[config.mk]
export PLATFORM = asap7
export DESIGN_NAME = ps2_host_tx
export DESIGN_NICKNAME = d
export VERILOG_FILES = /design/src/rtl/ps2_host_tx.sv
export SDC_FILE = /design/constraint.sdc
export NUM_CORES = 1
export LEC_CHECK = 0
export ABC_CLOCK_PERIOD_IN_PS = 290
export BUFFER_PORTS_ARGS = -buffer_cell BUFx3_ASAP7_75t_R
export CAP_MARGIN = 30
export CORE_MARGIN = 3
export CORE_UTILIZATION = 39
export CORNER = BC
export CTS_CLUSTER_SIZE = 25
export DETAILED_ROUTE_END_ITERATION = 6
export GPL_ROUTABILITY_DRIVEN = 0
export PLACE_DENSITY = 0.57
export SKIP_LAST_GASP = 1
export SLEW_MARGIN = 20
export SYNTH_ARGS = -nofsm -noshare
export SYNTH_HDL_FRONTEND = slang
export SYNTH_SLANG_ARGS = --single-unit
[constraint.sdc]
# times in ps, capacitances in fF
create_clock -name clk -period 290 [get_ports clk]
set_input_delay 29 -clock clk [delete_from_list [all_inputs] [get_ports clk]]
set_output_delay 29 -clock clk [all_outputs]
set_load 2 [all_outputs]
[src/rtl/ps2_host_tx.sv]
// Host-to-device PS/2 command transmitter: inhibit, request-to-send, shift 8 data + odd parity + stop, check ack.
// Optional feature: define PS2_TX_RETRY_EN to retry a NACKed byte up to two more times.
module ps2_host_tx #(
  parameter int INHIBIT_CYCLES = 12000,
  parameter int TIMEOUT_CYCLES = 2000000
) (
  input  logic       clk,
  input  logic       resetN,
  input  logic [7:0] txData,
  input  logic       txValid,
  output logic       txReady,
  input  logic       ps2ClkIn,
  input  logic       ps2DataIn,
  output logic       ps2ClkLow,
  output logic       ps2DataLow,
  output logic       txDone,
  output logic       txError
);

  localparam int CNT_MAX = (INHIBIT_CYCLES > TIMEOUT_CYCLES) ? INHIBIT_CYCLES : TIMEOUT_CYCLES;
  localparam int CW = $clog2(CNT_MAX + 1);
  localparam logic [CW-1:0] INH_LAST  = CW'(INHIBIT_CYCLES - 1);
  localparam logic [CW-1:0] INH_START = CW'(INHIBIT_CYCLES - 2);
  localparam logic [CW-1:0] WD_LAST   = CW'(TIMEOUT_CYCLES - 1);
  localparam logic START_AT_ACCEPT = (INHIBIT_CYCLES == 1);

  typedef enum logic [2:0] {
    IDLE, INHIBIT, REQ, SHIFT, ACK, WAIT_IDLE
  } state_t;

  state_t          state_reg;
  logic [1:0]      clk_sync_reg;
  logic [1:0]      data_sync_reg;
  logic            clk_prev_reg;
  logic [CW-1:0]   cnt_reg;
  logic [8:0]      shift_reg;
  logic [3:0]      bit_reg;
  logic            fall_edge;

`ifdef PS2_TX_RETRY_EN
  logic [8:0]      frame_reg;
  logic [1:0]      retry_reg;
`endif

  assign fall_edge = clk_prev_reg & ~clk_sync_reg[1];

  // Synchronizers idle high so that reset release never looks like a clock fall.
  always_ff @(posedge clk or negedge resetN) begin
    if (!resetN) begin
      clk_sync_reg  <= 2'b11;
      data_sync_reg <= 2'b11;
      clk_prev_reg  <= 1'b1;
    end else begin
      clk_sync_reg  <= {clk_sync_reg[0], ps2ClkIn};
      data_sync_reg <= {data_sync_reg[0], ps2DataIn};
      clk_prev_reg  <= clk_sync_reg[1];
    end
  end

  always_ff @(posedge clk or negedge resetN) begin
    if (!resetN) begin
      state_reg  <= IDLE;
      cnt_reg    <= '0;
      shift_reg  <= '0;
      bit_reg    <= '0;
      txReady    <= 1'b0;
      ps2ClkLow  <= 1'b0;
      ps2DataLow <= 1'b0;
      txDone     <= 1'b0;
      txError    <= 1'b0;
`ifdef PS2_TX_RETRY_EN
      frame_reg  <= '0;
      retry_reg  <= '0;
`endif
    end else begin
      txDone  <= 1'b0;
      txError <= 1'b0;
      case (state_reg)
        IDLE: begin
          ps2ClkLow  <= 1'b0;
          ps2DataLow <= 1'b0;
          txReady    <= 1'b1;
          if (txValid && txReady) begin
            shift_reg  <= {~^txData, txData};
            bit_reg    <= '0;
            cnt_reg    <= '0;
            ps2ClkLow  <= 1'b1;
            ps2DataLow <= START_AT_ACCEPT;
            txReady    <= 1'b0;
            state_reg  <= INHIBIT;
`ifdef PS2_TX_RETRY_EN
            frame_reg  <= {~^txData, txData};
            retry_reg  <= '0;
`endif
          end
        end

        INHIBIT: begin
          cnt_reg <= cnt_reg + 1'b1;
          if (cnt_reg == INH_START) ps2DataLow <= 1'b1;
          if (cnt_reg == INH_LAST) begin
            // Release the clock with the start bit already on the line; watchdog starts here.
            ps2ClkLow  <= 1'b0;
            ps2DataLow <= 1'b1;
            cnt_reg    <= '0;
            state_reg  <= REQ;
          end
        end

        REQ, SHIFT, ACK, WAIT_IDLE: begin
          if (cnt_reg == WD_LAST) begin
            // Watchdog expiry takes priority over any coincident clock fall.
            ps2ClkLow  <= 1'b0;
            ps2DataLow <= 1'b0;
            txError    <= 1'b1;
            txReady    <= 1'b1;
            state_reg  <= IDLE;
          end else begin
            cnt_reg <= cnt_reg + 1'b1;
            case (state_reg)
              REQ: begin
                if (fall_edge) begin
                  ps2DataLow <= ~shift_reg[0];
                  shift_reg  <= {1'b0, shift_reg[8:1]};
                  bit_reg    <= 4'd1;
                  state_reg  <= SHIFT;
                end
              end
              SHIFT: begin
                if (fall_edge) begin
                  if (bit_reg == 4'd9) begin
                    ps2DataLow <= 1'b0;
                    state_reg  <= ACK;
                  end else begin
                    ps2DataLow <= ~shift_reg[0];
                    shift_reg  <= {1'b0, shift_reg[8:1]};
                    bit_reg    <= bit_reg + 1'b1;
                  end
                end
              end
              ACK: begin
                if (fall_edge) begin
                  if (!data_sync_reg[1]) begin
                    state_reg <= WAIT_IDLE;
                  end else begin
`ifdef PS2_TX_RETRY_EN
                    if (retry_reg != 2'd2) begin
                      retry_reg  <= retry_reg + 1'b1;
                      shift_reg  <= frame_reg;
                      bit_reg    <= '0;
                      cnt_reg    <= '0;
                      ps2ClkLow  <= 1'b1;
                      ps2DataLow <= START_AT_ACCEPT;
                      state_reg  <= INHIBIT;
                    end else begin
                      ps2DataLow <= 1'b0;
                      txError    <= 1'b1;
                      txReady    <= 1'b1;
                      state_reg  <= IDLE;
                    end
`else
                    ps2DataLow <= 1'b0;
                    txError    <= 1'b1;
                    txReady    <= 1'b1;
                    state_reg  <= IDLE;
`endif
                  end
                end
              end
              WAIT_IDLE: begin
                if (clk_sync_reg[1] && data_sync_reg[1]) begin
                  txDone    <= 1'b1;
                  txReady   <= 1'b1;
                  state_reg <= IDLE;
                end
              end
              default: state_reg <= IDLE;
            endcase
          end
        end

        default: begin
          ps2ClkLow  <= 1'b0;
          ps2DataLow <= 1'b0;
          state_reg  <= IDLE;
        end
      endcase
    end
  end

endmodule

==> out/results.md, run 1 <==
| Metric | Value | Unit |
|---|---|---|
| NumNets Final | 382 | - |
| Sequential fraction of the synthesis area | 0.422 | - |
| Total clock sinks | 47 | - |
| CTS HTree Levels | 2 | - |
| # Max-Cap Violations | 0 | - |
| Total CTS buffers | 5 | - |
| Post-synthesis area per instance | 0.140 | um^2 |
| Static leakage power | 23.3 | nW |
| Cell internal power dissipation | 593 | uW |
| Worst slew slack as a fraction of its limit | 0.557 | - |
| Routed WL | 830 | um |
| Worst-path clk slew | 35 | ps |
| Post-Route Skew | 6.15 | ps |
| Flip-flop and latch count after synthesis | 47 | - |
| Synthesized cell area | 42.2 | um^2 |
| Leading post-synthesis cells by cell area | DFFASRHQNx1 42%, OR3x1 6.2%, AOI21x1 4.7% | - |
| Initial core utilization | 0.408 | - |
| Data arrival, critical path | 303 | ps |
| Final number of hold-violating endpoints | 1 | - |
| Overall power after layout | 1.12 | mW |
| Largest net degree at the start of global routing | 48 | - |
| Path depth of the worst reg2reg path | 6 | - |
| Antenna cells | 0 | - |
| Number of warnings reported in the yosys synthesis log | 1 | - |
| Transition at the pin with the smallest max-transition slack | 142 | ps |
| Core region area | 104 | um^2 |
| Vertical die dimension | 16.4 | um |
| Largest buffer count on any clock path | 2 | - |
| Max-slew violations | 0 | - |
| Violated checks | negative hold slack | - |
| Clk network pwr share | 0.113 | - |
| Critical path startpoint | cnt_reg[3]$_DFFE_PN0P_ | - |
| Summed negative setup slack over all endpoints | 0 | ps |
| Via count of the first global-routing pass | 2,701 | - |
| IR Drop Worst-Case VDD | 7.15 | mV |
| Switch share | 0.468 | - |
| Part of the total power dissipated in sequential elements | 0.299 | - |
| Result of the run | finished, violations left | - |
| Yosys top cell area share | 0.422 | - |
| Overflow left after global routing | 0 | - |
| Avg Vias per Cell | 6.81 | - |
| Highest attainable clock frequency | 3.66 | GHz |
| Total of endpoints with negative setup slack in the final report | 0 | - |
| Switching power summed over all nets | 522 | uW |
| Fill cell instance count of the final layout | 579 | - |
| Number of flip-flops in the largest register | 21 | - |
| Data required time of the critical path | 320 | ps |
| Setup repair after global routing missed its margin | no | - |
| Critical path capture point | shift_reg[6]$_DFFE_PN0P_ | - |
| DR WL/cell | 1.87 | um |
| Synth-to-Final Area Change | 15.5 | % |
| Worst Setup Start Kind | flop | - |
| PostCTS Resize Cnt | 0 | - |
| Synth Flop Type | DFFASRHQNx1 | - |
| Antenna-violating nets left | 0 | - |
| WHS | -0.0882 | ps |
| Routed via count | 3,024 | - |
| Clock latency reported for the late side of the worst-skew pair | 45 | ps |
| Number of buffers inserted by port buffering | 17 | - |
| Reg2Reg Capture Point | shift_reg[6]$_DFFE_PN0P_ | - |
| Number of instances in the synthesized netlist | 302 | - |
| Launch instance of the worst register-to-register path | cnt_reg[3]$_DFFE_PN0P_ | - |
| Most numerous cell in the Yosys netlist | DFFASRHQNx1 | - |
| Number of distinct library cells after synthesis | 32 | - |
| Classification of the worst setup path | reg2reg | - |
| Cell at the root of the clock tree | BUFx2 | - |
| R2R Setup Slk | 17 | ps |
| CP Capture Type | flop | - |
| CTS tree | built | - |
| Worst min-delay path category | in2async | - |
| Die boundary width | 16.4 | um |
| Share of the clock period used by the worst path | 0.942 | - |
| Layout cell share with drive strength beyond 1 | 0.259 | - |
| Total die area | 269 | um^2 |
| DRC | 0 | - |
| Crit Path Max Fanout | 13 | - |
| Total GRT Usage | 0.0376 | - |
| Most area-hungry cell type in the Yosys netlist | DFFASRHQNx1 | - |
| Min cycle time layout | 273 | ps |
| Number of top-level pins | 18 | - |
| Global-route wire length before repair | 1350 | um |
| Number of search-and-repair iterations in the first detailed-routing pass | 3 | - |
| Commonest cells post-synth | 47 x DFFASRHQNx1, 31 x INVx1, 30 x OR3x1 | - |
| Comb pwr share | 0.588 | - |
| Number of DRC markers after the initial detailed-route iteration | 72 | - |
| Placed wire-length estimate | 614 | um |
| FFs w/ async S/R, synth | 1.00 | - |
| Number of placement rows | 37 | - |
| Power density over cell area | 22,900 | mW/mm^2 |
what timing repair did:
action / CTS / global route
setup buffers: 0 / 0
hold endpoints to repair: 25 / 2
hold buffers: 5 / 2
cell families after synthesis:
logic type | Yosys count | synth area share
AND/OR/NAND/NOR | 115 | 0.254
AO/OA/AOI/OAI | 84 | 0.230
flip-flops | 47 | 0.422
buffers and inverters | 47 | 0.0628
XOR/XNOR | 8 | 0.0304
other | 1 | 0.00104
worst min path at each step:
stage,from,to,slack (ps),cells past startpoint
floorplan,resetN,clk_prev_reg$_DFF_PN1_,3,0
global placement,ps2DataIn,data_sync_reg[0]$_DFF_PN1_,29,1
detailed placement,ps2DataIn,data_sync_reg[0]$_DFF_PN1_,29,1
CTS,ps2ClkIn,clk_sync_reg[0]$_DFF_PN1_,0.8,3
global route,resetN,state_reg[1]$_DFFE_PN0P_,1,2
finish,resetN,cnt_reg[20]$_DFFE_PN0P_,-0.09,2
final cells by class:
| cell class | instances | area (um^2) | share of cell area |
|---|---|---|---|
| tap | 74 | 2.16 | 0.0442 |
| clock buffer | 5 | 0.365 | 0.00747 |
| inverter | 31 | 1.36 | 0.0278 |
| timing repair buffer | 30 | 2.58 | 0.0529 |
| multi-input combinational | 207 | 21.7 | 0.445 |
| sequential | 47 | 17.8 | 0.365 |
| clock inverter | 3 | 0.729 | 0.0149 |
| tie | 47 | 2.06 | 0.0422 |
worst max-delay path: stages (launching register included):
cell         delay (ps)
DFFASRHQNx1          58
OR5x1                50
NOR2x1               19
AND5x1               39
NOR3x1               36
OA211x2              42
AOI21x1              10
placed cells by master (no fill, tap or decap), types with 2 or more instances in the layout:
cell type / Yosys / final
CKINVDCx5p33: 0 / 2
AND2x2: 8 / 8
XNOR2x2: 7 / 7
AOI211x1: 2 / 2
OA21x2: 11 / 11
OR5x1: 6 / 6
AO21x1: 11 / 11
NOR2x1: 12 / 12
BUFx2: 11 / 12
NAND2x1: 16 / 16
BUFx3: 4 / 22
OA211x2: 16 / 16
OR4x1: 8 / 8
AND3x1: 10 / 10
OAI22x1: 3 / 3
AND4x1: 6 / 6
OR2x2: 12 / 12
TIEHIx1: 1 / 47
OR3x1: 30 / 30
AO22x1: 3 / 3
OAI21x1: 16 / 16
AND5x1: 4 / 4
DFFASRHQNx1: 47 / 47
AO32x1: 3 / 3
INVx1: 31 / 31
AOI21x1: 17 / 17
power groups by stage:
stage	Clock, mW	Sequential (mW)	Combinational, mW
after CTS	0.130	0.334	0.656
after global routing	0.137	0.339	0.689
after global placement	0	0.339	0.651
after floorplan	0	0.323	0.597
final	0.126	0.334	0.655
after detailed placement	0	0.340	0.653
through the flow:
step,cells,utilization,instance area (um^2),hold slack [ps],setup slack (ps)
6_report,444,0.471,48.8,-0.0882,16.9
5_1_grt,444,0.471,48.8,0.971,6.03
4_1_cts,442,0.469,48.6,0.803,20.0
3_5_place_dp,429,0.455,47.2,29.3,26.3
3_3_place_gp,429,0.455,47.2,29.4,29.2
2_1_floorplan,348,-,44.2,3.21,33.7
routing by layer:
layer / part of all wire / track usage / wire (um) / up-vias
M1: - / - / - / 1163
M2: 0.43 / 0.0916 / 360 / 1717
M3: 0.45 / 0.0671 / 372 / 133
M4: 0.090 / 0.0148 / 75 / 11
M5: 0.027 / 0.00982 / 22 / 0
M6: 0 / 0 / 0 / 0
M7: 0 / 0 / 0 / -
Note: power is estimated with default switching activity, not from simulation.
==> inputs of run 2 (changes only) <==
--- a/config.mk
+++ b/config.mk
@@ -5,6 +5,7 @@
 export SDC_FILE = /design/constraint.sdc
 export NUM_CORES = 1
 export LEC_CHECK = 0
+export ABC_AREA = 1
 export ABC_CLOCK_PERIOD_IN_PS = 290
 export BUFFER_PORTS_ARGS = -buffer_cell BUFx3_ASAP7_75t_R
 export CAP_MARGIN = 30
==> out/results.md, run 2 <==
| Metric | Value | Unit |
|---|---|---|
| Critical path startpoint | cnt_reg[0]$_DFFE_PN0P_ | - |
| Clock latency reported for the late side of the worst-skew pair | 44 | ps |
| Summed negative setup slack over all endpoints | 0 | ps |
| PostCTS Resize Cnt | 0 | - |
| Worst slew slack as a fraction of its limit | 0.472 | - |
| Top library cells by usage in the layout, fill and taps aside | 61 x OAI21x1, 56 x INVx1, 56 x NOR2x1, 47 x DFFASRHQNx1, 47 x TIEHIx1 | - |
| Sequential fraction of the synthesis area | 0.344 | - |
| Number of warnings reported in the yosys synthesis log | 1 | - |
| Number of flip-flops in the largest register | 21 | - |
| Post-Route Skew | 2.56 | ps |
| Number of distinct library cells after synthesis | 31 | - |
| Layout cell share with drive strength beyond 1 | 0.193 | - |
| Core region area | 127 | um^2 |
| Result of the run | finished, violations left | - |
| Classification of the worst setup path | reg2reg | - |
| Commonest cells post-synth | 61 x OAI21x1, 56 x INVx1, 56 x NOR2x1 | - |
| Total GRT Usage | 0.0391 | - |
| IR Drop Worst-Case VDD | 6.40 | mV |
| Data arrival, critical path | 294 | ps |
| Share of the clock period used by the worst path | 0.883 | - |
| Min cycle time layout | 256 | ps |
| Sequential cell area | 17.8 | um^2 |
| Number of top-level pins | 18 | - |
| Die boundary width | 17.5 | um |
| Commonest non-fill, non-tap cell in the layout | OAI21x1 | - |
| Max-slew violations | 0 | - |
| Static leakage power | 27.7 | nW |
| Largest net degree at the start of global routing | 48 | - |
| Launch instance of the worst register-to-register path | cnt_reg[0]$_DFFE_PN0P_ | - |
| Via count of the first global-routing pass | 3,172 | - |
| Layer with the highest usage | M2 | - |
| Highest attainable clock frequency | 3.91 | GHz |
| Power density over cell area | 22,200 | mW/mm^2 |
| WHS | -9.72 | ps |
| Total die area | 307 | um^2 |
| Buffers inserted during post-CTS setup optimization | 0 | - |
| Routed WL | 941 | um |
| DRC | 0 | - |
| Leading post-synthesis cells by cell area | DFFASRHQNx1 34%, OAI21x1 14%, NOR2x1 9.4% | - |
| Number of buffers added to fix hold violations after cts | 4 | - |
| Antenna-violating nets left | 0 | - |
| Cell at the root of the clock tree | BUFx4 | - |
| Number of search-and-repair iterations in the first detailed-routing pass | 2 | - |
| CTS tree | built | - |
| Number of instances in the synthesized netlist | 395 | - |
| Number of DRC markers after the initial detailed-route iteration | 67 | - |
| Placed wire-length estimate | 728 | um |
| Total clock sinks | 47 | - |
| Most area-hungry cell type in the Yosys netlist | DFFASRHQNx1 | - |
| Most numerous cell in the Yosys netlist | OAI21x1 | - |
| Vertical die dimension | 17.5 | um |
| Worst-path clk slew | 20 | ps |
| Total area of multi-input combinational cells | 29.3 | um^2 |
| Total CTS buffers | 5 | - |
| Largest buffer count on any clock path | 2 | - |
| Transition at the pin with the smallest max-transition slack | 169 | ps |
| Overflow left after global routing | 0 | - |
| Number of buffers inserted by port buffering | 17 | - |
| Global routing usage on M4 | 0.0187 | - |
| Grt M2 use | 0.0836 | - |
| Final number of hold-violating endpoints | 14 | - |
| FFs w/ async S/R, synth | 1.00 | - |
| Global Route M3 Usage | 0.0795 | - |
| Fill cell instance count of the final layout | 699 | - |
| Worst min-delay path category | in2async | - |
| M4 wire len | 71 | um |
| Data required time of the critical path | 328 | ps |
| Routed via count | 3,335 | - |
| Setup repair after global routing missed its margin | no | - |
| Post-route setup slack | 33.9 | ps |
| Avg Vias per Cell | 6.13 | - |
| CP Capture Type | flop | - |
| Worst Setup Start Kind | flop | - |
| Synth-to-Final Area Change | 11.4 | % |
| Synthesized cell area | 51.8 | um^2 |
| # Max-Cap Violations | 0 | - |
| Post-synthesis area per instance | 0.131 | um^2 |
| Worst setup timing slack at the placement stage | 41.1 | ps |
| Crit Path Max Fanout | 15 | - |
| Total of endpoints with negative setup slack in the final report | 0 | - |
| Synth Flop Type | DFFASRHQNx1 | - |
| Sum of routed wire segments on M2 | 382 | um |
| Flip-flop and latch count after synthesis | 47 | - |
| Antenna cells | 0 | - |
| Number of placement rows | 41 | - |
| CTS HTree Levels | 2 | - |
| DR WL/cell | 1.73 | um |
| Violated checks | negative hold slack | - |
| Sum of M3 wire segment lengths after detailed routing | 472 | um |
| NumNets Final | 474 | - |
| Global-route wire length before repair | 1570 | um |
| Yosys top cell area share | 0.344 | - |
| Initial core utilization | 0.407 | - |
-- run 2: worst paths after layout --
path / end / depth (start not counted) / slack, ps
max reg2reg: cnt_reg[11]$_DFFE_PN0P_ / 10 / 34
max in group asynchronous: data_sync_reg[0]$_DFF_PN1_ / 1 / 224
max: cnt_reg[11]$_DFFE_PN0P_ / 10 / 34
min reg2reg: data_sync_reg[1]$_DFF_PN1_ / 1 / 31
min in group clk: data_sync_reg[0]$_DFF_PN1_ / 3 / 4
min: cnt_reg[11]$_DFFE_PN0P_ / 1 / -10
-- run 2: kinds of logic (layout without fill, tap and decap cells) --
logic type,Yosys count,count (layout),synth area share
AOI/OAI and AO/OA,108,108,0.234
xor gates and xnor gates,20,20,0.0619
other,1,47,0.000844
DFF,47,47,0.344
and+or+nand+nor,141,141,0.270
buffers and inverters,78,99,0.0900
-- run 2: where the power goes --
| group | total [mW] | leakage [nW] | switching [mW] | internal (mW) |
|---|---|---|---|---|
| registers | 0.327 | 5.04 | 0.0611 | 0.266 |
| logic | 0.806 | 22.0 | 0.532 | 0.274 |
| clock network | 0.148 | 0.658 | 0.0841 | 0.0643 |
-- run 2: worst max-delay path, cell delays in order (launching register included) --
cell	delay, ps
DFFASRHQNx1	63
NOR2x2	18
NAND2x2	23
NOR2x2	13
NAND2x2	14
NOR2x2	18
NAND2x2	13
NAND2x2	18
NOR2x2	12
BUFx3	31
OAI22x1	15
-- run 2: area by class of cell --
type	instances	share of cell area
clock buffer	7	0.0131
clock inverter	1	0.00177
inverter	61	0.0477
multi-input combinational	269	0.508
sequential	47	0.308
tap	82	0.0414
tie	47	0.0356
timing repair buffer	30	0.0444
-- run 2: metal layers --
metal	up-vias	part of all wire
M7	-	0
M3	77	0.50
M1	1340	-
M4	12	0.075
M2	1906	0.41
M5	0	0.016
M6	0	0
-- run 2: stage by stage --
step	utilization	total power, mW	area, um^2	cells
final	0.454	1.28	57.8	544
after global routing	0.454	1.34	57.8	544
after CTS	0.454	1.29	57.8	544
after detailed placement	0.445	1.14	56.6	532
after global placement	0.445	1.14	56.6	532
after floorplan	-	1.08	53.9	441
==> inputs of run 3 (changes only) <==
--- a/config.mk
+++ b/config.mk
@@ -5,7 +5,6 @@
 export SDC_FILE = /design/constraint.sdc
 export NUM_CORES = 1
 export LEC_CHECK = 0
-export ABC_AREA = 1
 export ABC_CLOCK_PERIOD_IN_PS = 290
 export BUFFER_PORTS_ARGS = -buffer_cell BUFx3_ASAP7_75t_R
 export CAP_MARGIN = 30
@@ -15,7 +14,6 @@
 export CTS_CLUSTER_SIZE = 25
 export DETAILED_ROUTE_END_ITERATION = 6
 export GPL_ROUTABILITY_DRIVEN = 0
-export PLACE_DENSITY = 0.57
 export SKIP_LAST_GASP = 1
 export SLEW_MARGIN = 20
 export SYNTH_ARGS = -nofsm -noshare
==> out/results.md, run 3 (synthesis gave the netlist of run 1 again) <==
| Metric | Value | Unit |
|---|---|---|
| Synth-to-Final Area Change | 13.9 | % |
| List of cells traversed by the critical path | OR5x1 > NOR2x1 > AND5x1 > NOR3x1 > OA211x2 > AOI21x1 | - |
| Number of DRC markers after the initial detailed-route iteration | 112 | - |
| Total clock sinks | 47 | - |
| Antenna-violating nets left | 0 | - |
| Sequential cell area | 17.8 | um^2 |
| Placed wire-length estimate | 620 | um |
| Sum of routed wire segments on M2 | 350 | um |
| Min cycle time layout | 274 | ps |
| Final Util | 0.465 | - |
| Core region area | 104 | um^2 |
| Highest attainable clock frequency | 3.65 | GHz |
| Sum of M3 wire segment lengths after detailed routing | 375 | um |
| Total GRT Usage | 0.0373 | - |
| Die boundary width | 16.4 | um |
| PostCTS Resize Cnt | 0 | - |
| Share of the clock period used by the worst path | 0.945 | - |
| Routed WL | 830 | um |
| Dominant delay contributor by cell family on the critical path | simple AND/OR/NAND/NOR gates | - |
| Vertical die dimension | 16.4 | um |
| Data required time of the critical path | 320 | ps |
| IR Drop Worst-Case VDD | 8.85 | mV |
| M4 wire len | 79 | um |
| Avg Vias per Cell | 6.93 | - |
| Power density over cell area | 22,900 | mW/mm^2 |
| Buffer and inverter count on the worst path | 0 | - |
| Crit Path Max Fanout | 13 | - |
| Post-Route Skew | 5.18 | ps |
| Global-route wire length before repair | 1320 | um |
| Largest net degree at the start of global routing | 48 | - |
| Total area of multi-input combinational cells | 21.7 | um^2 |
| Summed negative setup slack over all endpoints | 0 | ps |
| Overflow left after global routing | 0 | - |
| Routed via count | 3,065 | - |
| Max-slew violations | 0 | - |
| Classification of the worst setup path | reg2reg | - |
| Total CTS buffers | 5 | - |
| DR WL/cell | 1.88 | um |
| Worst min-delay path category | in2reg | - |
| Worst Setup Start Kind | flop | - |
| Data arrival, critical path | 304 | ps |
| Maximum single-stage delay on the critical path | 57 | ps |
| Setup repair after global routing missed its margin | no | - |
| CTS HTree Levels | 2 | - |
| Static leakage power | 23.1 | nW |
| Fill cell instance count of the final layout | 549 | - |
| Cell at the root of the clock tree | BUFx2 | - |
| Result of the run | finished clean | - |
| Top library cells by usage in the layout, fill and taps aside | 47 x DFFASRHQNx1, 47 x TIEHIx1, 31 x INVx1, 30 x OR3x1, 21 x BUFx3 | - |
| Number of flip-flops in the largest register | 21 | - |
| Number of top-level pins | 18 | - |
| Number of search-and-repair iterations in the first detailed-routing pass | 4 | - |
| Critical Path Slowest Stage Cell | DFFASRHQNx1 | - |
| Number of placement rows | 37 | - |
| Worst-path clk slew | 32 | ps |
| Clock latency reported for the late side of the worst-skew pair | 44 | ps |
| Largest buffer count on any clock path | 2 | - |
| Number of buffers added to fix hold violations after cts | 5 | - |
| NumNets Final | 380 | - |
| Buffers inserted during post-CTS setup optimization | 0 | - |
| Total die area | 269 | um^2 |
| Total of endpoints with negative setup slack in the final report | 0 | - |
| DRC | 0 | - |
| Final number of hold-violating endpoints | 0 | - |
| CP Capture Type | flop | - |
| Number of buffers inserted by port buffering | 17 | - |
| Antenna cells | 0 | - |
| Transition at the pin with the smallest max-transition slack | 120 | ps |
| # Max-Cap Violations | 0 | - |
| Via count of the first global-routing pass | 2,687 | - |
| CTS tree | built | - |
| Initial core utilization | 0.408 | - |
| Layout cell share with drive strength beyond 1 | 0.255 | - |
| Worst slew slack as a fraction of its limit | 0.625 | - |
==> run 3: changes by cell type in the layout (fill, tap and decap cells not counted), moves of 7 or more <==
cell and change:
INVx1 -25, NAND2x1 -24, AOI21x1 +10, XOR2x2 -14, OAI21x1 -45, OAI22x1 -7
OR2x2 +10, NOR2x2 -8, OA211x2 +16, AO21x1 -13, NOR2x1 -44, OR3x1 +29
==> run 3: cell type report <==
cell class                      instances  share of cell area
Multi-Input combinational cell        207               0.451
Sequential cell                        47               0.370
Timing Repair Buffer                   28              0.0503
Tap cell                               74              0.0448
Tie cell                               47              0.0427
Inverter                               31              0.0282
Clock buffer                            5             0.00758
Clock inverter                          3             0.00485
==> run 3: power by group <==
part	internal (mW)	leakage (nW)	total, mW	switching, mW
Sequential	0.277	5.12	0.344	0.0664
Combinational	0.279	17.6	0.641	0.362
Clock	0.0302	0.381	0.116	0.0855
Total	0.586	23.1	1.10	0.514
==> run 3: worst paths after layout <==
kind	from	depth (start not counted)	slack (ps)	endpoint
worst min register to register	clk_sync_reg[0]$_DFF_PN1_	1	32	clk_sync_reg[1]$_DFF_PN1_
min in group asynchronous	resetN	2	5	cnt_reg[19]$_DFFE_PN0P_
worst min-delay path	ps2DataIn	3	4	data_sync_reg[0]$_DFF_PN1_
worst max register to register	cnt_reg[3]$_DFFE_PN0P_	6	16	shift_reg[4]$_DFFE_PN0P_
max in group asynchronous	resetN	2	225	clk_sync_reg[1]$_DFF_PN1_
worst max-delay path	cnt_reg[3]$_DFFE_PN0P_	6	16	shift_reg[4]$_DFFE_PN0P_
==> run 3: worst reg2reg max path: cells and delay by family, from the launching register on <==
| kind | cells | stage delay [ps] |
|---|---|---|
| and+or+nand+nor | 4 | 150 |
| DFF | 1 | 57 |
| AOI/OAI and AO/OA | 2 | 53 |
==> run 3: routing by layer <==
metal  GRT usage  vias up
M2        0.0883     1733
M5        0.0110        4
M3        0.0678      148
M7             0        -
M4        0.0148       21
M1             -     1159
M6             0        0
==> run 3: per-stage QoR <==
step           hold WS (ps)  std cells  power (mW)  setup WS [ps]  area (um^2)
6_report               4.15        442        1.10           16.0         48.1
5_1_grt              0.0686        442        1.15           8.54         48.1
2_1_floorplan          3.21        348       0.920           33.7         44.2
4_1_cts                2.57        441        1.10           19.9         48.0
3_5_place_dp           29.3        428       0.989           25.1         47.1
3_3_place_gp           29.3        428       0.984           29.4         47.1
